The PDK used here is IHP SG13G2 with a modified .lib file: the timing, capacitance and power values were changed, while the .lef, .gds and wire RC files are unchanged. All results below are for the modified .lib, and differ from what the original PDK gives.

===== config.mk =====
export PLATFORM = ihp-sg13g2
export DESIGN_NAME = uart_cmd_if_flat
export DESIGN_NICKNAME = d
export VERILOG_FILES = /design/src/rtl/uart_cmd_pkg.sv /design/src/rtl/uart_cmd_if_if.sv /design/src/rtl/uart_tx.sv /design/src/rtl/uart_cmd_if.sv /design/src/flat_wrapper.sv
export SDC_FILE = /design/constraint.sdc
export NUM_CORES = 1
export LEC_CHECK = 0
export ABC_AREA = 1
export BUFFER_PORTS_ARGS = -buffer_cell sg13g2_buf_1
export CORE_ASPECT_RATIO = 1.25
export CORE_UTILIZATION = 60
export CTS_BUF_LIST = sg13g2_buf_2 sg13g2_buf_4 sg13g2_buf_8
export DETAILED_ROUTE_END_ITERATION = 8
export GPL_ROUTABILITY_DRIVEN = 0
export LIB_FILES = /design/modified/sg13g2_stdcell_typ_1p20V_25C.lib
export PLACE_DENSITY = 0.83
export SETUP_SLACK_MARGIN = 0.02
export SLEW_MARGIN = 15
export SYNTH_ARGS = -nofsm -noshare
export SYNTH_HDL_FRONTEND = slang
export SYNTH_HIERARCHICAL = 1
export SYNTH_SLANG_ARGS = --single-unit

===== constraint.sdc =====
create_clock -name clk -period 2.2 [get_ports clk]
set_clock_uncertainty 0.15 [all_clocks]
set_input_delay 0 -clock clk [delete_from_list [all_inputs] [get_ports clk]]
set_output_delay 0 -clock clk [all_outputs]
set_load 0.005 [all_outputs]

===== src/rtl/uart_cmd_pkg.sv =====
// uart_cmd_pkg: shared types and constants for the UART command front end.
//   rx_state_t  - RX deserializer states
//   tx_state_t  - TX serializer states
//   cmd_state_t - byte-pair command assembly states
//   DATA_BITS   - bits per UART character
//   half_bit()  - wait (in cycles) from start-bit edge to mid-start-bit sample
package uart_cmd_pkg;

    localparam int DATA_BITS = 8;
    localparam int BIT_W     = $clog2(DATA_BITS);

    typedef enum logic [1:0] {
        RX_IDLE,
        RX_START,
        RX_DATA,
        RX_STOP
    } rx_state_t;

    typedef enum logic [1:0] {
        TX_IDLE,
        TX_START,
        TX_DATA,
        TX_STOP
    } tx_state_t;

    typedef enum logic [1:0] {
        WAIT_HIGH,
        WAIT_LOW,
        CMD_VALID
    } cmd_state_t;

    function automatic int half_bit(input int baud_div);
        return baud_div / 2;
    endfunction

endpackage


===== src/rtl/uart_cmd_if_if.sv =====
// uart_cmd_if_if: command/response handshake between the UART front end and
// the command/config block.
//   cmd[15:0]    - assembled command (front end -> consumer)
//   cmd_rdy      - cmd valid and held stable
//   clr_cmd_rdy  - consumer releases the command
//   resp[7:0]    - byte to transmit (consumer -> front end)
//   send_resp    - request transmission of resp
//   resp_sent    - one-cycle pulse when the stop bit completes
// Modports: master = UART front end, slave = command/config block.
import uart_cmd_pkg::*;

interface uart_cmd_if_if;
    logic [2*DATA_BITS-1:0] cmd;
    logic                   cmd_rdy;
    logic                   clr_cmd_rdy;
    logic [DATA_BITS-1:0]   resp;
    logic                   send_resp;
    logic                   resp_sent;

    modport master (
        output cmd, cmd_rdy, resp_sent,
        input  clr_cmd_rdy, resp, send_resp
    );

    modport slave (
        input  cmd, cmd_rdy, resp_sent,
        output clr_cmd_rdy, resp, send_resp
    );
endinterface


===== src/rtl/uart_tx.sv =====
// uart_tx: 8N1 serializer.
//   clk, rst   - system clock, synchronous active-high reset
//   resp       - byte to send, captured when send_resp is accepted in IDLE
//   send_resp  - transmit request, ignored unless IDLE
//   TX         - serial line, idle high
//   resp_sent  - one-cycle pulse in the cycle the FSM re-enters IDLE
import uart_cmd_pkg::*;

module uart_tx #(
    parameter int BAUD_DIV = 1736
) (
    input  logic                 clk,
    input  logic                 rst,
    input  logic [DATA_BITS-1:0] resp,
    input  logic                 send_resp,
    output logic                 TX,
    output logic                 resp_sent
);
    localparam int               CNT_W    = $clog2(BAUD_DIV);
    localparam logic [CNT_W-1:0] CNT_LAST = CNT_W'(BAUD_DIV - 1);
    localparam logic [BIT_W-1:0] BIT_LAST = BIT_W'(DATA_BITS - 1);

    tx_state_t            state, state_next;
    logic [CNT_W-1:0]     cnt;
    logic [BIT_W-1:0]     bit_idx;
    logic [DATA_BITS-1:0] shift;
    logic                 bit_done;

    assign bit_done = (cnt == CNT_LAST);

    always_ff @(posedge clk) begin
        if (rst) state <= TX_IDLE;
        else     state <= state_next;
    end

    always_comb begin
        state_next = state;
        case (state)
            TX_IDLE:  if (send_resp) state_next = TX_START;
            TX_START: if (bit_done)  state_next = TX_DATA;
            TX_DATA:  if (bit_done && bit_idx == BIT_LAST) state_next = TX_STOP;
            TX_STOP:  if (bit_done)  state_next = TX_IDLE;
            default:  state_next = TX_IDLE;
        endcase
    end

    // Line level is a pure function of state, so a reset returns TX high
    // in the very next cycle.
    always_comb begin
        case (state)
            TX_START: TX = 1'b0;
            TX_DATA:  TX = shift[0];
            default:  TX = 1'b1;
        endcase
    end

    always_ff @(posedge clk) begin
        if (rst) begin
            cnt       <= '0;
            bit_idx   <= '0;
            resp_sent <= 1'b0;
        end else begin
            resp_sent <= (state == TX_STOP) && bit_done;
            if (state == TX_IDLE || bit_done) cnt <= '0;
            else                              cnt <= cnt + 1'b1;
            if (state == TX_DATA && bit_done) bit_idx <= bit_idx + 1'b1;
        end
    end

    always_ff @(posedge clk) begin
        if (state == TX_IDLE && send_resp)
            shift <= resp;
        else if (state == TX_DATA && bit_done)
            shift <= {1'b0, shift[DATA_BITS-1:1]};
    end

endmodule


===== src/rtl/uart_cmd_if.sv =====
// uart_cmd_if: host-side serial front end. Deserializes RX into bytes, pairs
// them into a 16-bit command held under a cmd_rdy/clr_cmd_rdy handshake, and
// serializes response bytes onto TX through uart_tx.
//   clk, rst - system clock, synchronous active-high reset
//   RX       - asynchronous serial input, idle high
//   TX       - serial output, idle high
//   bus      - uart_cmd_if_if.master (cmd, cmd_rdy, clr_cmd_rdy, resp,
//              send_resp, resp_sent)
// Build option: define CMD_TIMEOUT_EN to abandon a lone high byte after
// TIMEOUT_CYCLES without a second byte.
import uart_cmd_pkg::*;

module uart_cmd_if #(
    parameter int BAUD_DIV       = 1736,
    parameter int TIMEOUT_CYCLES = 55552
) (
    input  logic           clk,
    input  logic           rst,
    input  logic           RX,
    output logic           TX,
    uart_cmd_if_if.master  bus
);
    localparam int               CNT_W     = $clog2(BAUD_DIV);
    localparam logic [CNT_W-1:0] CNT_LAST  = CNT_W'(BAUD_DIV - 1);
    localparam logic [CNT_W-1:0] HALF_LAST = CNT_W'(half_bit(BAUD_DIV) - 1);
    localparam logic [BIT_W-1:0] BIT_LAST  = BIT_W'(DATA_BITS - 1);

    // ---------------- RX deserializer ----------------
    logic                 rx_s1, rx_s2, rx_prev;
    rx_state_t            rx_state, rx_next;
    logic [CNT_W-1:0]     rx_cnt;
    logic [BIT_W-1:0]     rx_bit;
    logic [DATA_BITS-1:0] rx_shift;
    logic                 rx_tick, rx_fall, rx_rdy;

    always_ff @(posedge clk) begin
        if (rst) begin
            rx_s1   <= 1'b1;
            rx_s2   <= 1'b1;
            rx_prev <= 1'b1;
        end else begin
            rx_s1   <= RX;
            rx_s2   <= rx_s1;
            rx_prev <= rx_s2;
        end
    end

    assign rx_fall = rx_prev & ~rx_s2;
    // START only waits half a bit so every later sample lands mid-bit.
    assign rx_tick = (rx_state == RX_START) ? (rx_cnt == HALF_LAST)
                                            : (rx_cnt == CNT_LAST);

    always_ff @(posedge clk) begin
        if (rst) rx_state <= RX_IDLE;
        else     rx_state <= rx_next;
    end

    always_comb begin
        rx_next = rx_state;
        case (rx_state)
            RX_IDLE:  if (rx_fall) rx_next = RX_START;
            RX_START: if (rx_tick) rx_next = rx_s2 ? RX_IDLE : RX_DATA;
            RX_DATA:  if (rx_tick && rx_bit == BIT_LAST) rx_next = RX_STOP;
            RX_STOP:  if (rx_tick) rx_next = RX_IDLE;
            default:  rx_next = RX_IDLE;
        endcase
    end

    // Combinational so the command FSM captures on the stop-sample edge.
    always_comb begin
        rx_rdy = (rx_state == RX_STOP) && rx_tick && rx_s2;
    end

    always_ff @(posedge clk) begin
        if (rst) begin
            rx_cnt <= '0;
            rx_bit <= '0;
        end else begin
            if (rx_state == RX_IDLE || rx_tick) rx_cnt <= '0;
            else                                rx_cnt <= rx_cnt + 1'b1;
            if (rx_state == RX_IDLE)                rx_bit <= '0;
            else if (rx_state == RX_DATA && rx_tick) rx_bit <= rx_bit + 1'b1;
        end
    end

    always_ff @(posedge clk) begin
        if (rx_state == RX_DATA && rx_tick)
            rx_shift <= {rx_s2, rx_shift[DATA_BITS-1:1]};
    end

    // ---------------- Command assembly ----------------
    cmd_state_t             cmd_state, cmd_next;
    logic [2*DATA_BITS-1:0] cmd_reg;
    logic                   timeout;

`ifdef CMD_TIMEOUT_EN
    localparam int              TO_W    = $clog2(TIMEOUT_CYCLES + 1);
    localparam logic [TO_W-1:0] TO_LAST = TO_W'(TIMEOUT_CYCLES - 1);
    logic [TO_W-1:0]      to_cnt;
    logic [DATA_BITS-1:0] hi_byte;

    // Restarts on every entry to WAIT_LOW because it is held at zero elsewhere.
    always_ff @(posedge clk) begin
        if (rst || cmd_state != WAIT_LOW) to_cnt <= '0;
        else                              to_cnt <= to_cnt + 1'b1;
    end
    assign timeout = (cmd_state == WAIT_LOW) && (to_cnt == TO_LAST);

    // High byte is staged so an abandoned pair leaves cmd untouched.
    always_ff @(posedge clk) begin
        if (cmd_state == WAIT_HIGH && rx_rdy) hi_byte <= rx_shift;
    end
`else
    // Parameter is kept so both builds instantiate identically.
    logic unused_timeout;
    assign unused_timeout = (TIMEOUT_CYCLES != 0);
    assign timeout        = 1'b0;
`endif

    always_ff @(posedge clk) begin
        if (rst) cmd_state <= WAIT_HIGH;
        else     cmd_state <= cmd_next;
    end

    always_comb begin
        cmd_next = cmd_state;
        case (cmd_state)
            WAIT_HIGH: if (rx_rdy) cmd_next = WAIT_LOW;
            WAIT_LOW: begin
                if (rx_rdy)       cmd_next = CMD_VALID;
                else if (timeout) cmd_next = WAIT_HIGH;
            end
            // Any rx_rdy here, including one coincident with the clear, is dropped.
            CMD_VALID: if (bus.clr_cmd_rdy) cmd_next = WAIT_HIGH;
            default:   cmd_next = WAIT_HIGH;
        endcase
    end

    always_comb begin
        bus.cmd_rdy = (cmd_state == CMD_VALID);
        bus.cmd     = cmd_reg;
    end

    always_ff @(posedge clk) begin
        if (rst) begin
            cmd_reg <= '0;
        end else if (rx_rdy) begin
            case (cmd_state)
`ifdef CMD_TIMEOUT_EN
                WAIT_LOW:  cmd_reg <= {hi_byte, rx_shift};
`else
                WAIT_HIGH: cmd_reg[2*DATA_BITS-1:DATA_BITS] <= rx_shift;
                WAIT_LOW:  cmd_reg[DATA_BITS-1:0]           <= rx_shift;
`endif
                default: ;
            endcase
        end
    end

    // ---------------- TX serializer ----------------
    uart_tx #(.BAUD_DIV(BAUD_DIV)) u_tx (
        .clk       (clk),
        .rst       (rst),
        .resp      (bus.resp),
        .send_resp (bus.send_resp),
        .TX        (TX),
        .resp_sent (bus.resp_sent)
    );

endmodule


===== src/flat_wrapper.sv =====
// flat-port wrapper written by rule: the top's interface ports become plain ports
module uart_cmd_if_flat 
#(
    parameter int BAUD_DIV       = 1736,
    parameter int TIMEOUT_CYCLES = 55552
)
  (clk, rst, RX, TX, bus_cmd, bus_cmd_rdy, bus_resp_sent, bus_clr_cmd_rdy, bus_resp, bus_send_resp);
  uart_cmd_if_if bus_i ();
  input  logic clk;
  input  logic rst;
  input  logic RX;
  output logic TX;
  output wire logic [$bits(bus_i.cmd)-1:0] bus_cmd;
  output wire logic [$bits(bus_i.cmd_rdy)-1:0] bus_cmd_rdy;
  output wire logic [$bits(bus_i.resp_sent)-1:0] bus_resp_sent;
  input wire logic [$bits(bus_i.clr_cmd_rdy)-1:0] bus_clr_cmd_rdy;
  input wire logic [$bits(bus_i.resp)-1:0] bus_resp;
  input wire logic [$bits(bus_i.send_resp)-1:0] bus_send_resp;
  assign bus_cmd = bus_i.cmd;
  assign bus_cmd_rdy = bus_i.cmd_rdy;
  assign bus_resp_sent = bus_i.resp_sent;
  assign bus_i.clr_cmd_rdy = bus_clr_cmd_rdy;
  assign bus_i.resp = bus_resp;
  assign bus_i.send_resp = bus_send_resp;
  uart_cmd_if #(.BAUD_DIV(BAUD_DIV), .TIMEOUT_CYCLES(TIMEOUT_CYCLES)) u_core (.clk(clk), .rst(rst), .RX(RX), .TX(TX), .bus(bus_i));
endmodule

===== ihp-sg13g2_excerpts/config.mk =====
# Excerpt of ihp-sg13g2/config.mk
# A value set with ?= is a default, which the design's own settings replace.
export DONT_USE_CELLS += \
sg13g2_lgcp_1 \
sg13g2_sighold \
sg13g2_slgcp_1 \
sg13g2_dfrbp_2
export MIN_ROUTING_LAYER    ?= Metal2
export MAX_ROUTING_LAYER    ?= Metal5

===== ihp-sg13g2_excerpts/tech.lef =====
# Excerpt of ihp-sg13g2/lef/sg13g2_tech.lef
LAYER Metal1
  TYPE ROUTING ;
  DIRECTION HORIZONTAL ;
  PITCH 0.42 ;
  WIDTH 0.16 ;
END Metal1
LAYER Metal2
  TYPE ROUTING ;
  DIRECTION VERTICAL ;
  PITCH 0.48 ;
  WIDTH 0.20 ;
END Metal2
LAYER Metal3
  TYPE ROUTING ;
  DIRECTION HORIZONTAL ;
  PITCH 0.42 ;
  WIDTH 0.20 ;
END Metal3
LAYER Metal4
  TYPE ROUTING ;
  DIRECTION VERTICAL ;
  PITCH 0.48 ;
  WIDTH 0.20 ;
END Metal4
LAYER Metal5
  TYPE ROUTING ;
  DIRECTION HORIZONTAL ;
  PITCH 0.42 ;
  WIDTH 0.20 ;
END Metal5
# Excerpt of ihp-sg13g2/lef/sg13g2_stdcell.lef
SITE CoreSite
  CLASS CORE ;
  SIZE 0.48 BY 3.78 ;
END CoreSite

===== ihp-sg13g2_excerpts/setRC.tcl =====
# Excerpt of ihp-sg13g2/setRC.tcl
# kohm/um and pF/um, for estimates until the routed wires are extracted.
set_layer_rc -layer Metal2 -resistance 2.53519E-03 -capacitance 1.69121E-04
set_layer_rc -layer Metal3 -resistance 1.54329E-03 -capacitance 1.82832E-04
set_layer_rc -layer Metal4 -resistance 6.31424E-04 -capacitance 1.66454E-04
set_layer_rc -layer Metal5 -resistance 6.84051E-04 -capacitance 8.57431E-05
set_wire_rc -signal -resistance 2.07259E-03 -capacitance 1.73072E-04
set_wire_rc -clock -resistance 2.48603E-03 -capacitance 1.44812E-04

===== ihp-sg13g2_excerpts/modified/cells.lib =====
/* modified .lib: these are not the original PDK's values */
/* Excerpt of the modified library that the flow read. Cells: for some kinds of gate, the type with
   the most instances after synthesis of run 1. It also covers part of the worst setup path after
   synthesis of run 1. Some of that path's arcs have their delay table, with only the index points
   near the path's slews and loads. Further tables are examples, with their first few index points
   only. Everything else is left out. */
/* /design/modified/sg13g2_stdcell_typ_1p20V_25C.lib (modified) */
library (sg13g2_stdcell_typ_1p20V_25C) {
  delay_model : table_lookup;
  capacitive_load_unit (1,pf);
  leakage_power_unit : "1pW";
  time_unit : "1ns";
  voltage_unit : "1V";
  nom_voltage : 1.2;
  power_lut_template (POWER_7x7ds1) {
    variable_1 : input_transition_time;
    variable_2 : total_output_net_capacitance;
  }
  lu_table_template (TIMING_DELAY_7x7ds1) {
    variable_1 : input_net_transition;
    variable_2 : total_output_net_capacitance;
  }
  power_lut_template (passive_POWER_7x1ds1) {
    variable_1 : input_transition_time;
  }
  cell (sg13g2_a21oi_1) {
    area : 9.072;
    cell_leakage_power : 161.413;
    pin (Y) {
      direction : "output";
      function : "!((A1*A2)+B1)";
      max_capacitance : 0.3;
      timing () {
        related_pin : "A1";
        timing_sense : negative_unate;
        timing_type : combinational;
        cell_rise (TIMING_DELAY_7x7ds1) {
          index_1 ("0.0186, 0.0966");
          index_2 ("0.001, 0.0234, 0.039");
          values ( \
            "0.0867839, 0.330601, 0.497162", \
            "0.134398, 0.39065, 0.557995" \
          );
        }
      }
    }
    pin (A1) {
      direction : "input";
      capacitance : 0.00349615;
    }
    pin (A2) {
      direction : "input";
      capacitance : 0.00353741;
    }
    pin (B1) {
      direction : "input";
      capacitance : 0.00333882;
    }
  }
  cell (sg13g2_and3_1) {
    area : 12.7008;
    cell_leakage_power : 284.524;
    pin (X) {
      direction : "output";
      function : "(A*B*C)";
      max_capacitance : 0.3;
      timing () {
        related_pin : "A";
        timing_sense : positive_unate;
        timing_type : combinational;
        cell_rise (TIMING_DELAY_7x7ds1) {
          index_1 ("0.0186, 0.0966");
          index_2 ("0.001, 0.0234, 0.039");
          values ( \
            "0.163619, 0.301225, 0.381237", \
            "0.221494, 0.360029, 0.440566" \
          );
        }
      }
    }
    pin (A) {
      direction : "input";
      capacitance : 0.00299215;
    }
    pin (B) {
      direction : "input";
      capacitance : 0.002967;
    }
    pin (C) {
      direction : "input";
      capacitance : 0.00297653;
    }
  }
  cell (sg13g2_buf_2) {
    area : 9.072;
    cell_leakage_power : 201.515;
    pin (X) {
      direction : "output";
      function : "A";
      max_capacitance : 0.6;
    }
    pin (A) {
      direction : "input";
      capacitance : 0.00264545;
    }
  }
  cell (sg13g2_buf_8) {
    area : 23.5872;
    pin (X) {
      direction : "output";
      function : "A";
      max_capacitance : 2.4;
      timing () {
        related_pin : "A";
        timing_sense : positive_unate;
        timing_type : combinational;
        cell_fall (TIMING_DELAY_7x7ds1) {
          index_1 ("0.0186, 0.0966");
          index_2 ("0.001, 0.1872");
          values ( \
            "0.128603, 0.262311", \
            "0.204404, 0.34058" \
          );
        }
      }
    }
    pin (A) {
      direction : "input";
      capacitance : 0.00865144;
    }
  }
  cell (sg13g2_dfrbpq_1) {
    area : 48.9888;
    cell_leakage_power : 786.195;
    pin (Q) {
      direction : "output";
      function : "IQ";
      max_capacitance : 0.3;
      timing () {
        related_pin : "CLK";
        timing_sense : non_unate;
        timing_type : rising_edge;
        cell_rise (TIMING_DELAY_7x7ds1) {
          index_1 ("0.0186, 0.0966, 0.174");
          index_2 ("0.001, 0.0234");
          values ( \
            "0.211021, 0.299101", \
            "0.261742, 0.350598", \
            "0.296395, 0.385088" \
          );
        }
      }
    }
    pin (CLK) {
      direction : "input";
      capacitance : 0.00254811;
      internal_power () {
        rise_power (passive_POWER_7x1ds1) {
          index_1 ("0.0186, 0.0966, 0.174");
          values ( \
            "0.0086165, 0.00831519, 0.00833578" \
          );
        }
      }
    }
    pin (D) {
      direction : "input";
      capacitance : 0.00130605;
    }
    pin (RESET_B) {
      direction : "input";
      capacitance : 0.00467973;
    }
    ff (IQ,IQN) {
      clear : "RESET_B'";
      clocked_on : "CLK";
      next_state : "D";
    }
  }
  cell (sg13g2_inv_1) {
    area : 5.4432;
    cell_leakage_power : 79.384;
    pin (Y) {
      direction : "output";
      function : "!(A)";
      max_capacitance : 0.3;
      internal_power () {
        related_pin : "A";
        rise_power (POWER_7x7ds1) {
          index_1 ("0.0186, 0.0966, 0.174");
          index_2 ("0.001, 0.0234");
          values ( \
            "0.00116914, 0.00150345", \
            "0.0011688, 0.00131735", \
            "0.00131008, 0.00127447" \
          );
        }
      }
    }
    pin (A) {
      direction : "input";
      capacitance : 0.00220794;
    }
  }
  cell (sg13g2_inv_2) {
    area : 7.2576;
    pin (Y) {
      direction : "output";
      function : "!(A)";
      max_capacitance : 0.6;
      timing () {
        related_pin : "A";
        timing_sense : negative_unate;
        timing_type : combinational;
        cell_fall (TIMING_DELAY_7x7ds1) {
          index_1 ("0.0966, 0.174");
          index_2 ("0.001, 0.0468");
          values ( \
            "0.0663831, 0.227463", \
            "0.0833467, 0.293309" \
          );
        }
      }
    }
    pin (A) {
      direction : "input";
      capacitance : 0.00436966;
    }
  }
  cell (sg13g2_nand2_1) {
    area : 7.2576;
    cell_leakage_power : 180.365;
    pin (Y) {
      direction : "output";
      function : "!(A*B)";
      max_capacitance : 0.3;
      timing () {
        related_pin : "A";
        timing_sense : negative_unate;
        timing_type : combinational;
        cell_rise (TIMING_DELAY_7x7ds1) {
          index_1 ("0.0186, 0.0966, 0.174");
          index_2 ("0.001, 0.0234");
          values ( \
            "0.0299878, 0.114656", \
            "0.0576914, 0.170957", \
            "0.0715167, 0.215567" \
          );
        }
      }
      internal_power () {
        related_pin : "B";
        rise_power (POWER_7x7ds1) {
          index_1 ("0.0186, 0.0966, 0.174");
          index_2 ("0.001, 0.0234");
          values ( \
            "0.00115089, 0.00123794", \
            "0.00106088, 0.00115762", \
            "0.00112952, 0.00112124" \
          );
        }
      }
    }
    pin (A) {
      direction : "input";
      capacitance : 0.00285707;
    }
    pin (B) {
      direction : "input";
      capacitance : 0.00294834;
    }
  }
  cell (sg13g2_nor2_1) {
    area : 7.2576;
    cell_leakage_power : 116.093;
    pin (Y) {
      direction : "output";
      function : "!(A+B)";
      max_capacitance : 0.3;
      timing () {
        related_pin : "A";
        timing_sense : negative_unate;
        timing_type : combinational;
        cell_rise (TIMING_DELAY_7x7ds1) {
          index_1 ("0.0186, 0.0966");
          index_2 ("0.001, 0.0234, 0.039");
          values ( \
            "0.0641803, 0.264563, 0.401925", \
            "0.100384, 0.312181, 0.450005" \
          );
        }
      }
    }
    pin (A) {
      direction : "input";
      capacitance : 0.00307109;
    }
    pin (B) {
      direction : "input";
      capacitance : 0.00294825;
    }
  }
  cell (sg13g2_o21ai_1) {
    area : 9.072;
    cell_leakage_power : 222.886;
    pin (Y) {
      direction : "output";
      function : "!((A1+A2)*B1)";
      max_capacitance : 0.3;
      timing () {
        related_pin : "A1";
        timing_sense : negative_unate;
        timing_type : combinational;
        cell_rise (TIMING_DELAY_7x7ds1) {
          index_1 ("0.0186, 0.0966");
          index_2 ("0.001, 0.0234, 0.039");
          values ( \
            "0.0775361, 0.259407, 0.383941", \
            "0.110604, 0.296997, 0.42186" \
          );
        }
      }
    }
    pin (A1) {
      direction : "input";
      capacitance : 0.00337155;
    }
    pin (A2) {
      direction : "input";
      capacitance : 0.0033406;
    }
    pin (B1) {
      direction : "input";
      capacitance : 0.00320963;
    }
  }
  cell (sg13g2_tiehi) {
    area : 7.2576;
    cell_leakage_power : 95.2284;
    pin (L_HI) {
      direction : "output";
      function : "1";
    }
  }
  cell (sg13g2_xnor2_1) {
    area : 14.5152;
    cell_leakage_power : 405.115;
    pin (Y) {
      direction : "output";
      function : "!(A^B)";
      max_capacitance : 0.3;
      timing () {
        related_pin : "A";
        timing_sense : non_unate;
        timing_type : combinational;
        cell_rise (TIMING_DELAY_7x7ds1) {
          index_1 ("0.0186, 0.0966");
          index_2 ("0.001, 0.0234, 0.039");
          values ( \
            "0.0718029, 0.246068, 0.364778", \
            "0.108158, 0.28853, 0.40772" \
          );
        }
      }
    }
    pin (A) {
      direction : "input";
      capacitance : 0.00545314;
    }
    pin (B) {
      direction : "input";
      capacitance : 0.00493566;
    }
  }
}

(results with the modified .lib)
# The excerpt's cells in the synthesized netlist of run 1
[synth_cells_by_type]
columns = ["lib_cell", "n", "total_area_um2"]
rows = [
  ["nand2_1", 77, 558.8],
  ["dfrbpq_1", 70, 3429.2],
  ["inv_1", 60, 326.6],
  ["nor2_1", 45, 326.6],
  ["o21ai_1", 34, 308.4],
  ["a21oi_1", 11, 99.8],
  ["xnor2_1", 5, 72.6],
  ["buf_2", 5, 45.4],
  ["inv_2", 3, 21.8],
  ["buf_8", 2, 47.2],
  ["and3_1", 2, 25.4],
  ["tiehi", 2, 14.5],
  ["types not in the excerpt (16)", 94, 958.0],
  ["total", 410, 6234.3],
]

# Worst setup path after synthesis of run 1, arc by arc
# No wires, ideal clock.
[synth_path_start]
path_type = "register to register"
launch_clk_at_ns = 0.0000
[synth_arcs]
columns = ["lib_cell", "arc", "edge_in_out", "input_transition_ns", "fanout", "output_load_pF", "arc_delay_ns"]
rows = [
  ["dfrbpq_1", "CLK -> Q", "rise -> rise", 0.0000, 6, 0.0206, 0.2760],
  ["inv_2", "A -> Y", "rise -> fall", 0.1249, 2, 0.0086, 0.1022],
  ["nor2_2", "B -> Y", "fall -> rise", 0.0714, 2, 0.0064, 0.0970],
  ["nand3_1", "A -> Y", "rise -> fall", 0.0818, 1, 0.0028, 0.1008],
  ["nand2_1", "A -> Y", "fall -> rise", 0.0781, 2, 0.0056, 0.0732],
  ["nor2b_2", "B_N -> Y", "rise -> rise", 0.0589, 4, 0.0114, 0.1972],
  ["nand3_1", "A -> Y", "rise -> fall", 0.1119, 1, 0.0036, 0.1189],
  ["buf_4", "A -> X", "fall -> fall", 0.0924, 8, 0.0243, 0.2330],
  ["buf_8", "A -> X", "fall -> fall", 0.0725, 10, 0.0303, 0.2023],
  ["nor2b_1", "B_N -> Y", "fall -> fall", 0.0583, 1, 0.0031, 0.1240],
  ["nor2_1", "A -> Y", "fall -> rise", 0.0388, 1, 0.0013, 0.0763],
]
[synth_path_end]
arrival_ns = 1.6008
required_time_ns = 1.8736
path_slack_ns = 0.2728

(results with the modified .lib)
==> summary.md, run 1 <==
| Metric | Value |
|---|---|
| Estimated wirelength of the detail-placed design | 6943 um |
| Most numerous cell types in the synthesized netlist | nand2_1 (77), dfrbpq_1 (70), inv_1 (60), nor2_1 (45), o21ai_1 (34) |
| Area of the die | 18,790 sq um |
| Transition at the pin with the smallest max-transition slack | between 400 and 500 ps |
| Post-synthesis cell type count | 28 |
| Total core area | 9945 sq um |
| Final hold violation count | 0 |
| Vias/cell | 5.275 |
| Post-layout min period | 2244 ps |
| Tapcells inserted | 0 |
| Power after layout | 0.002438 W |
| Standard-cell rows | 29 |
| Final worst-path cycle share | 102.0% |
| Number of placed instances with taps included | ~530 |
| Failing checks | max-fanout violations, negative setup slack |
| Placement Setup Slack | 45.08 ps |
| Unrepaired setup endpoints after global routing | true |
| Worst Setup Slack, final | -43.72 ps |
| Top cell type by total area after synthesis | dfrbpq_1 |
| CP required | 2670 ps |
| Syn Area/Cell | approximately 15 sq um |
| Area share of the largest cell type after synthesis | 55.01% |
| GR Layer Usage Metal3 | 11.26% |
| Synthesized netlist cell count | 410 |
| Clock Root Buffer | buf_4 |
| Antenna diodes | 0 |
| Routing usage on Metal2 | about a fifth |
| Crit path top cell by count | nand2_2 |
| F_max | 445.7 MHz |
| Hold WC Path Type | in -> reg |
| Largest cells by area after synthesis | dfrbpq_1 (55%), nand2_1 (9.0%), inv_1 (5.2%) |
| Clk slew on worst S/H paths | 90 ps |
| DRC violations left | 0 |
| Setup crit end kind | flop |
| Average wire per cell in the routed design | around 19 um |
| Class of the most critical setup path | reg -> reg |
| Pins over their fanout limit | 1 |
| Worst vdd ir | 3606 uV |
| Cell breakdown of the critical path | inv_4, nor2_2, nand3_1, nand2_2, nor2b_2, nand3_1, buf_2, nand2_2, nand2_2, nand2_2, inv_2 |
| Tightest hold margin | 45.77 ps |
| Cell family with most CP delay | simple AND/OR/NAND/NOR gates |
| Metal4 Use GR | 0.1780% |
| Max-Slew Margin vs Limit | about four fifths |
| Sequential area share after synthesis | 55.01% |
| Buffer levels on the longest clock path | 2 |
| Number of CTS-inserted buffers | 17 |
| Count leader, synth | nand2_1 |
| Largest fanout on the critical path | 6 |
| Final setup violation count | 10 |
| Die Span X | 126.2 um |
| Clock Latency Late Sink | 770 ps |
| CP max stage delay | ~350 ps |
| Final Util | about four fifths |
| Startpoint kind of the worst setup timing path | flop |
| Proportion of layout cells with a drive suffix above 1 | a little under a fifth |
| Most Used Layer, Global Route | Metal2 |
| Yosys warning count | 5 |
| Buffers on Ports | 31 |
| Area added between synthesis and finish | 30.56% |
| Main synth FF type | dfrbpq_1 |
| Via count of the first global-routing pass | approximately 2,900 |
| Number of nets in the final layout | 586 |
| Count of final max-slew check failures | 0 |
| Register bit total from synthesis | 70 |
| Flip-flop count of the largest register, all copies and words added | 16 |
| # Max-Cap Violations | 0 |
| Pin count of the biggest net entering global routing | 17 |
| Overall die height | 149.0 um |
| Slowest cell on crit path | buf_2 |
| Number of clock sinks | 70 |
| Wirelength, routed | 10,950 um |
| Total vias in the final route | 3,065 |
| Standby leakage power | roughly 270 nW |
| Gr usage total | under 10% |
| Run status | finished, violations left |
| Violation count after the first detailed-route iteration | 193 |
| Post-Synthesis Cell Area | 6234 sq um |
| Number of search-and-repair iterations in the first detailed-routing pass | 4 |
| Arrival time reported for the critical path endpoint | 2710 ps |
| Initial antenna violation count | 0 |
| Htree depth | 4 |
| Finished Layout Cells | 581 |
| Power per standard cell area | 299.5 nW/um^2 |
| Starting density of the core | between 60% and 70% |
| Count of pins on the block boundary | 32 |
| Worst path buffer plus inverter count | 3 |
| CTS tree | done |
| Global-route wire length before repair | roughly 16,000 um |
| Post-DRT Antenna Nets | 0 |
| Gr ovfl total | 0 |
## logic make-up (layout without fill, tap and decap cells)
family / Yosys count / after routing / synth area share [%]
AND/OR/NAND/NOR: 209 / 209 / 28.29
buffers and inverters: 76 / 179 / 8.062
flip-flops: 70 / 70 / 55.01
AO/OA/AOI/OAI: 45 / 45 / 6.548
XOR/XNOR: 8 / 8 / 1.863
other: 2 / 70 / 0.2328
## cells in the final DEF (no fill, tap or decap)
cell            n
nand3b_1        2
o21ai_1        34
inv_2          11
nor2b_2         4
inv_4           3
nor3_2          1
nand4_1        16
dfrbpq_2        9
dlygate4sd3_1  17
nor2_2          4
xnor2_1         5
a21oi_1        11
nor4_2          1
inv_1          50
nand3_1        12
dfrbpq_1       61
nand2b_1        9
nor2b_1        18
nor3_1         14
and3_1          2
tiehi          70
buf_1          58
xor2_1          3
nand2_2        37
buf_8          22
buf_2          17
buf_4           1
nand2_1        45
nor4_1          1
nor2_1         43
## timing repair
item                       4_1_cts  5_1_grt
setup buffers                    0       11
hold endpoints to repair        22        0
gates resized for setup          4       64
setup endpoints to repair        6       56
hold buffers                    17        0
pin swaps                        0        4
## per-layer routing
metal / part of all wire (%) / wire [um]
Metal2: 59 / 6478
Metal3: 37 / 4056
Metal4: 3.8 / 414
Metal5: 0 / 0
## tightest hold or removal path: cells and delay by family
family | cells | cell delay, ps
simple gates | 1 | 50
buf+inv | 3 | 790
compound gates | 1 | 70
## through the flow
| stage | cell area (sq um) | setup TNS, ps |
|---|---|---|
| floorplan | 6728 | 0 |
| global placement | 7054 | 0 |
| detailed placement | 7054 | 0 |
| CTS | 7822 | 0 |
| global route | 8139 | -2700 |
| finish | 8139 | -238.0 |
## report_power, final
part           switching (W)  internal [W]
sequential         0.0000248       0.00138
combinational       0.000159     0.0000707
clock               0.000343      0.000463
total               0.000527       0.00191
## layout make-up
class / instances / area [sq um]
flip-flops and latches: 70 / 3446
repair buffers: 88 / 903.6
inverters: 64 / 384.7
fillers: 359 / 1805
clock buffers: 27 / 482.6
multi-input cells: 262 / 2415
tie cells: 70 / 508.0
## final timing paths
kind / start / end / slack [ps] / cells past startpoint
setup / recovery: u_core/rx_state[0] / u_core/bus.cmd[9] / -40 / 11
hold / removal: rst / u_core/bus.cmd[7] / 50 / 5
setup reg to reg: u_core/rx_state[0] / u_core/bus.cmd[9] / -40 / 11
hold reg to reg: u_core/rx_s1 / u_core/rx_s2 / 240 / 1
No activity file was read; power rests on OpenSTA's default activity.
==> run 2, diff against run 1 <==
- CELL_PAD_IN_SITES_DETAIL_PLACEMENT: not set -> 2
- CELL_PAD_IN_SITES_GLOBAL_PLACEMENT: not set -> 2
- CORE_UTILIZATION: 60 -> 40
- PLACE_DENSITY: 0.83 -> not set
- PLACE_DENSITY_LB_ADDON: not set -> 0.1
- SYNTH_HIERARCHICAL: 1 -> not set
(results with the modified .lib)
==> run 2 against run 1 <==
  * Sequential power hardly changed
  * Cell area is 5.8% higher
  * The flow still finishes with violations (max-fanout violations, negative setup slack)
  * Critical path type unchanged
  * Highest routed layer unchanged
  * Register-to-register slack worse by 160 ps
  * Sequential share of layout area is 2.3 points lower
==> summary.md, run 2 <==
| Metric | Value |
|---|---|
| Run status | finished, violations left |
| Wirelength, routed | 15,580 um (+42%) |
| Register bit total from synthesis | 70 (unchanged) |
| Yosys warning count | 1 (-4) |
| Count leader, synth | nand2_1 |
| Largest cells by area after synthesis | dfrbpq_1 (54%), nand2_1 (9.0%), o21ai_1 (6.5%) |
| Number of placed instances with taps included | 544 (+3.4%) |
| Total vias in the final route | 3,257 (+6.3%) |
| DRC violations left | 0 (unchanged) |
| Tapcells inserted | 0 (unchanged) |
| Most numerous cell types in the synthesized netlist | nand2_1 (78), dfrbpq_1 (70), inv_1 (52), o21ai_1 (45), nor2_1 (38) |
| Sum of Metal3 wire segment lengths after detailed routing | 5186 um (+28%) |
| Pin count of the biggest net entering global routing | 17 (unchanged) |
| Initial antenna violation count | 0 (unchanged) |
| Average wire per cell in the routed design | 25.42 um (+35%) |
| CP max stage delay | 330 ps (-20 ps) |
| Clk slew on worst S/H paths | 90 ps (about the same) |
| Failing checks | max-fanout violations, negative setup slack |
| Standby leakage power | 722.3 nW (+170%) |
| Combinational share of power | 6.3% (-3.1 points) |
| Overall die height | 175.2 um (+18%) |
| Count of cells along the worst hold path | 3 (-2) |
| Top cell type by total area after synthesis | dfrbpq_1 |
| Buffer levels on the longest clock path | 2 (unchanged) |
| Estimated wirelength of the detail-placed design | 9298 um (+34%) |
| Area added between synthesis and finish | 36.91% |
| Standard-cell rows | 36 (+24%) |
| Clock Latency Late Sink | 790 ps (+20 ps) |
| Total core area | 15,220 sq um (+53%) |
| Final setup violation count | 34 (+24) |
| Count of final max-slew check failures | 0 (unchanged) |
| Post-synthesis cell type count | 26 (-7.1%) |
| Slowest cell on crit path | buf_8 |
| Worst Setup Slack, final | -200.5 ps (-156.8 ps) |
| F_max | 416.6 MHz (-6.5%) |
| CTS tree | done |
| Count of pins on the block boundary | 32 (unchanged) |
| Placement Setup Slack | -152.9 ps (-198.0 ps) |
| Class of the most critical setup path | reg -> reg |
| Final hold violation count | 0 (unchanged) |
| CP required | 2680 ps (about the same) |
| Portion of total power attributed to sequential cells | 58.3% (+0.8 points) |
| Number of search-and-repair iterations in the first detailed-routing pass | 4 (unchanged) |
| Via count of the first global-routing pass | 3,391 (+17%) |
| Flip-flop count of the largest register, all copies and words added | 16 (unchanged) |
| Unrepaired setup endpoints after global routing | true |
| Global-route wire length before repair | 22,740 um (+38%) |
| Cell family with most CP delay | simple AND/OR/NAND/NOR gates |
| Area of the die | 25,790 sq um (+37%) |
| Area share of the largest cell type after synthesis | 54.50% (-0.51 points) |
| Largest fanout on the critical path | 8 (+2) |
| Main synth FF type | dfrbpq_1 |
| Gr ovfl total | 0 (unchanged) |
| Post-Synthesis Cell Area | 6292 sq um (+0.93%) |
| Metal4 wirelength from detailed routing | 218 um (-47%) |
| Finished Layout Cells | 613 (+5.5%) |
| Starting density of the core | 41.34% (-21 points) |
| Number of CTS-inserted buffers | 17 (unchanged) |
| Post-layout min period | 2400 ps (+156.8 ps) |
| Logic depth of the worst register-to-register path | 11 (unchanged) |
| Final worst-path cycle share | 109.1% (+7.1 points) |
| Most common library cell in the layout ignoring fill and taps | buf_1 |
| Fraction of power spent switching nets | 20.70% (-0.91 points) |
| Clock Root Buffer | buf_4 |
| Startpoint kind of the worst setup timing path | flop |
| Post-DRT Antenna Nets | 0 (unchanged) |
| Fraction of power consumed by the clock network | 35.4% (+2.3 points) |
| Max-Slew Margin vs Limit | 78.94% (-1.2 points) |
| Die Span X | 147.2 um (+17%) |
| Violation count after the first detailed-route iteration | 133 (-31%) |
| Worst path buffer plus inverter count | 3 (unchanged) |
| Syn Area/Cell | 15.35 sq um (+0.93%) |
| Vias/cell | 5.313 (+0.72%) |
| Sw Pwr | 0.0004909 W (-6.8%) |
| Synthesized netlist cell count | 410 (unchanged) |
| Most frequent cells in the layout | buf_1 (84), tiehi (70), dfrbpq_1 (61) |
| Setup crit end kind | flop |
| Proportion of layout cells with a drive suffix above 1 | 22.51% (+3.6 points) |
| Worst vdd ir | 4809 uV (+33%) |
| Cell breakdown of the critical path | inv_2, nor2_2, nand3_1, nand2_2, nand2_2, nor2b_2, buf_8, nand4_1, nand2_1, nand2_2, inv_4 |
| # Max-Cap Violations | 0 (unchanged) |
| Arrival time reported for the critical path endpoint | 2880 ps (+170 ps) |
| Pins over their fanout limit | 1 (unchanged) |
| Gr usage total | 7.859% (about the same) |
| Tightest hold margin | 90.94 ps (+45.16 ps) |
| Metal2 Routed Length | 10,180 um (+57%) |
| Internal | 0.001880 W (-1.6%) |
| Hold WC Path Type | in -> reg |
| Number of gates on the worst path with buffers counted | 11 (unchanged) |
| Sequential area share after synthesis | 54.50% (-0.51 points) |
| Crit path top cell by count | nand2_2 |
| Number of clock sinks | 70 (unchanged) |
| Power after layout | 0.002372 W (-2.7%) |
| Number of nets in the final layout | 618 (+5.5%) |
| Htree depth | 4 (unchanged) |
| Power per standard cell area | 275.3 nW/um^2 (-8.1%) |
| Transition at the pin with the smallest max-transition slack | 528.0 ps (+30.79 ps) |
| Antenna diodes | 0 (unchanged) |
| Buffers on Ports | 31 (unchanged) |
run 2: per-layer routing:
metal,GRT usage (%),vias up,share of wire (%)
Metal1,-,1713,-
Metal2,23.22,1504,65
Metal3,9.706,40,33
Metal4,0.1059,0,1.4
Metal5,0,-,0
run 2: logic make-up (layout without fill, tap and decap cells):
group | after synthesis | in the layout | share of synthesized area [%]
buffers and inverters | 72 | 206 | 7.843
XOR/XNOR | 8 | 8 | 1.845
other | 1 | 70 | 0.1153
AND/OR/NAND/NOR | 200 | 200 | 27.05
AO/OA/AOI/OAI | 58 | 58 | 8.362
flip-flops | 70 | 70 | 54.50
multiplexers | 1 | 1 | 0.2884
run 2: layout make-up:
cell class | count | area [sq um]
clock buffer | 27 | 482.6
fill | 959 | 6604
inverter | 61 | 408.2
multi-input combinational | 267 | 2526
sequential | 70 | 3446
tie | 70 | 508.0
timing repair buffer | 118 | 1245
run 2: per-stage QoR:
stage                     cell area [sq um]  utilization (%)  setup TNS (ps)
after floorplan                        6793                -               0
after global placement                 7312            48.04          -73.41
after detailed placement               7312            48.04           -2358
after CTS                              8127            53.40          -340.2
after global routing                   8615            56.60          -11080
final                                  8615            56.60           -2458
run 2: repair_timing:
action	in CTS	in global routing
hold buffers	12	0
setup endpoints to repair	35	51
setup buffers	9	21
resized for setup	26	72
endpoints found under the hold margin	18	0
pin swaps	5	28
run 2: final timing paths:
path,startpoint,to,slack [ps]
max,u_core.rx_cnt[8],u_core.bus.cmd[3],-200
min,RX,u_core.rx_s1,90
max reg2reg,u_core.rx_cnt[8],u_core.bus.cmd[3],-200
min reg2reg,u_core.rx_s1,u_core.rx_s2,240
run 2: power by group through the flow:
stage          clock (W)  sequential, W  combinational, W
2_1_floorplan          0        0.00141         0.0000796
3_3_place_gp           0        0.00141          0.000109
3_5_place_dp           0        0.00141          0.000113
4_1_cts         0.000847        0.00138          0.000129
5_1_grt         0.000920        0.00138          0.000171
6_report        0.000841        0.00138          0.000149
run 2: worst min-delay path, stage by stage:
cell and delay (ps):
dlygate4sd3_1 700, buf_1 160, nand2b_1 90
==> run 3, diff against run 2 <==
- TNS_END_PERCENT: not set -> 10
(results with the modified .lib)
==> run 3 against run 2 <==
  * The run still ends with max-fanout violations, negative setup slack unresolved
  * Global-route usage is 0.62 points lower
  * Power shrank 1.2%
  * Via count fell by 3.7%
  * Sequential share of layout area up 1.7 points
  * Sequential cell count unchanged
  * Sequential power about the same
  * Utilization is 2.3 points lower
  * Setup slack better by 0.50 ps
  * Largest cell class unchanged
==> summary.md, run 3 (synthesis gave the netlist of run 2 again) <==
| Metric | Value |
|---|---|
| Wirelength, routed | 13,610 um (-13%) |
| Final worst-path cycle share | 109.1% (about the same) |
| Largest fanout on the critical path | 8 (unchanged) |
| Max-Slew Margin vs Limit | 83.56% (+4.6 points) |
| Average wire per cell in the routed design | 22.72 um (-11%) |
| Setup crit end kind | flop |
| Gr ovfl total | 0 (unchanged) |
| Placed inst area | 7312 sq um (unchanged) |
| Final hold violation count | 0 (unchanged) |
| Most frequent cells in the layout | buf_1 (77), tiehi (70), nand2_1 (67) |
| Sum of Metal3 wire segment lengths after detailed routing | 4902 um (-5.5%) |
| Count of pins on the block boundary | 32 (unchanged) |
| Power per standard cell area | 283.5 nW/um^2 (+3.0%) |
| Antenna diodes | 0 (unchanged) |
| Estimated wirelength of the detail-placed design | 9298 um (unchanged) |
| FILL cells | 984 (+2.6%) |
| Count of final max-slew check failures | 0 (unchanged) |
| Failing checks | max-fanout violations, negative setup slack |
| Gr usage total | 7.243% (-0.62 points) |
| Non-Filler Cell Area, Final | 8268 sq um (-4.0%) |
| Pins over their fanout limit | 1 (unchanged) |
| Metal4 wirelength from detailed routing | 172 um (-21%) |
| Run status | finished, violations left |
| Worst vdd ir | 2749 uV (-43%) |
| Number of placed instances with taps included | 544 (unchanged) |
| Pin count of the biggest net entering global routing | 17 (unchanged) |
| Starting density of the core | 41.34% (unchanged) |
| Startpoint kind of the worst setup timing path | flop |
| Number of clock sinks | 70 (unchanged) |
| Number of search-and-repair iterations in the first detailed-routing pass | 4 (unchanged) |
| # Max-Cap Violations | 0 (unchanged) |
| Class of the most critical setup path | reg -> reg |
| Standard-cell rows | 36 (unchanged) |
| Arrival time reported for the critical path endpoint | 2880 ps (about the same) |
| Metal2 Routed Length | 8538 um (-16%) |
| Most common library cell in the layout ignoring fill and taps | buf_1 |
| Total vias in the final route | 3,137 (-3.7%) |
| Hold WC Path Type | in -> reg |
| CP required | 2680 ps (about the same) |
| Overall die height | 175.2 um (unchanged) |
| Flip-flop count of the largest register, all copies and words added | 16 (unchanged) |
| Number of nets in the final layout | 604 (-2.3%) |
| Initial antenna violation count | 0 (unchanged) |
| Total Neg Setup Slack | -2381 ps (+77.02 ps) |
| Worst Setup Slack, final | -200.0 ps (+0.5040 ps) |
| Tapcells inserted | 0 (unchanged) |
| Finished Layout Cells | 599 (-2.3%) |
| Transition at the pin with the smallest max-transition slack | 412.3 ps (-115.6 ps) |
| Number of CTS-inserted buffers | 17 (unchanged) |
| Tightest hold margin | 94.02 ps (+3.086 ps) |
| Post-layout min period | 2400 ps (-0.5040 ps) |
| Proportion of layout cells with a drive suffix above 1 | 15.86% (-6.7 points) |
| Global-route wire length before repair | 21,120 um (-7.2%) |
| Reg2reg setup slack | -200 ps (about the same) |
| DRC violations left | 0 (unchanged) |
| Standby leakage power | 743.6 nW (+2.9%) |
| Area added between synthesis and finish | 31.40% |
| F_max | 416.7 MHz (about the same) |
| Clock Latency Late Sink | 780 ps (about the same) |
| Post-DRT Antenna Nets | 0 (unchanged) |
| Unrepaired setup endpoints after global routing | true |
| Htree depth | 4 (unchanged) |
| Vias/cell | 5.237 (-1.4%) |
| Die Span X | 147.2 um (unchanged) |
| Via count of the first global-routing pass | 3,256 (-4.0%) |
| Buffers on Ports | 31 (unchanged) |
| CTS tree | done |
| Buffer levels on the longest clock path | 2 (unchanged) |
| Area of the die | 25,790 sq um (unchanged) |
| Final setup violation count | 28 (-18%) |
| Clk slew on worst S/H paths | 90 ps (about the same) |
| Total core area | 15,220 sq um (unchanged) |
| Violation count after the first detailed-route iteration | 120 (-9.8%) |
| Clock Root Buffer | buf_4 |
run 3: path summary, 6_finish.rpt:
kind / from / end / cells after the start
setup / recovery: u_core.rx_state[0] / u_core.bus.cmd[10] / 11
hold / removal: RX / u_core.rx_s1 / 3
setup reg to reg: u_core.rx_state[0] / u_core.bus.cmd[10] / 11
hold reg to reg: u_core.rx_s1 / u_core.rx_s2 / 1
run 3: worst max-delay path: stages (launching register included):
cell,delay [ps]
dfrbpq_2,320
inv_4,90
nor2_2,130
nand3_1,160
nand2_2,100
nand4_1,250
buf_8,350
buf_16,210
o21ai_1,170
nand2_1,140
nand2_1,100
inv_2,80
run 3: metal layers:
metal   share of wire, %  track usage [%]
Metal2                63            20.99
Metal3                36            9.337
Metal5                 0                0
Metal4               1.3                0
run 3: timing repair:
| item | in CTS | in global routing |
|---|---|---|
| endpoints found under the setup margin | 35 | 47 |
| hold endpoints to repair | 18 | 0 |
| resized for setup | 23 | 22 |
| hold buffers | 12 | 0 |
| pin swaps | 5 | 12 |
| setup buffers | 7 | 9 |
run 3: through the flow:
step,worst slack [ps],total power (W),utilization [%]
2_1_floorplan,162.4,0.001489,-
3_3_place_gp,-19.36,0.001521,48.04
3_5_place_dp,-152.9,0.001527,48.04
4_1_cts,-60.30,0.002353,53.23
5_1_grt,-411.1,0.002454,54.33
6_report,-200.0,0.002344,54.33
run 3: cell type report:
| type | instances | area, sq um | share of cell area [%] |
|---|---|---|---|
| timing repair buffer | 104 | 1034 | 12.51 |
| inverter | 61 | 373.8 | 4.521 |
| tie | 70 | 508.0 | 6.144 |
| multi-input combinational | 267 | 2426 | 29.34 |
| clock buffer | 27 | 482.6 | 5.837 |
| sequential | 70 | 3444 | 41.65 |
run 3: where the power goes:
| group | total (W) | internal (W) | switching, W |
|---|---|---|---|
| sequential | 0.00138 | 0.00136 | 0.0000171 |
| combinational | 0.000135 | 0.0000459 | 0.0000892 |
| clock | 0.000829 | 0.000465 | 0.000363 |
| total | 0.00234 | 0.00187 | 0.000469 |
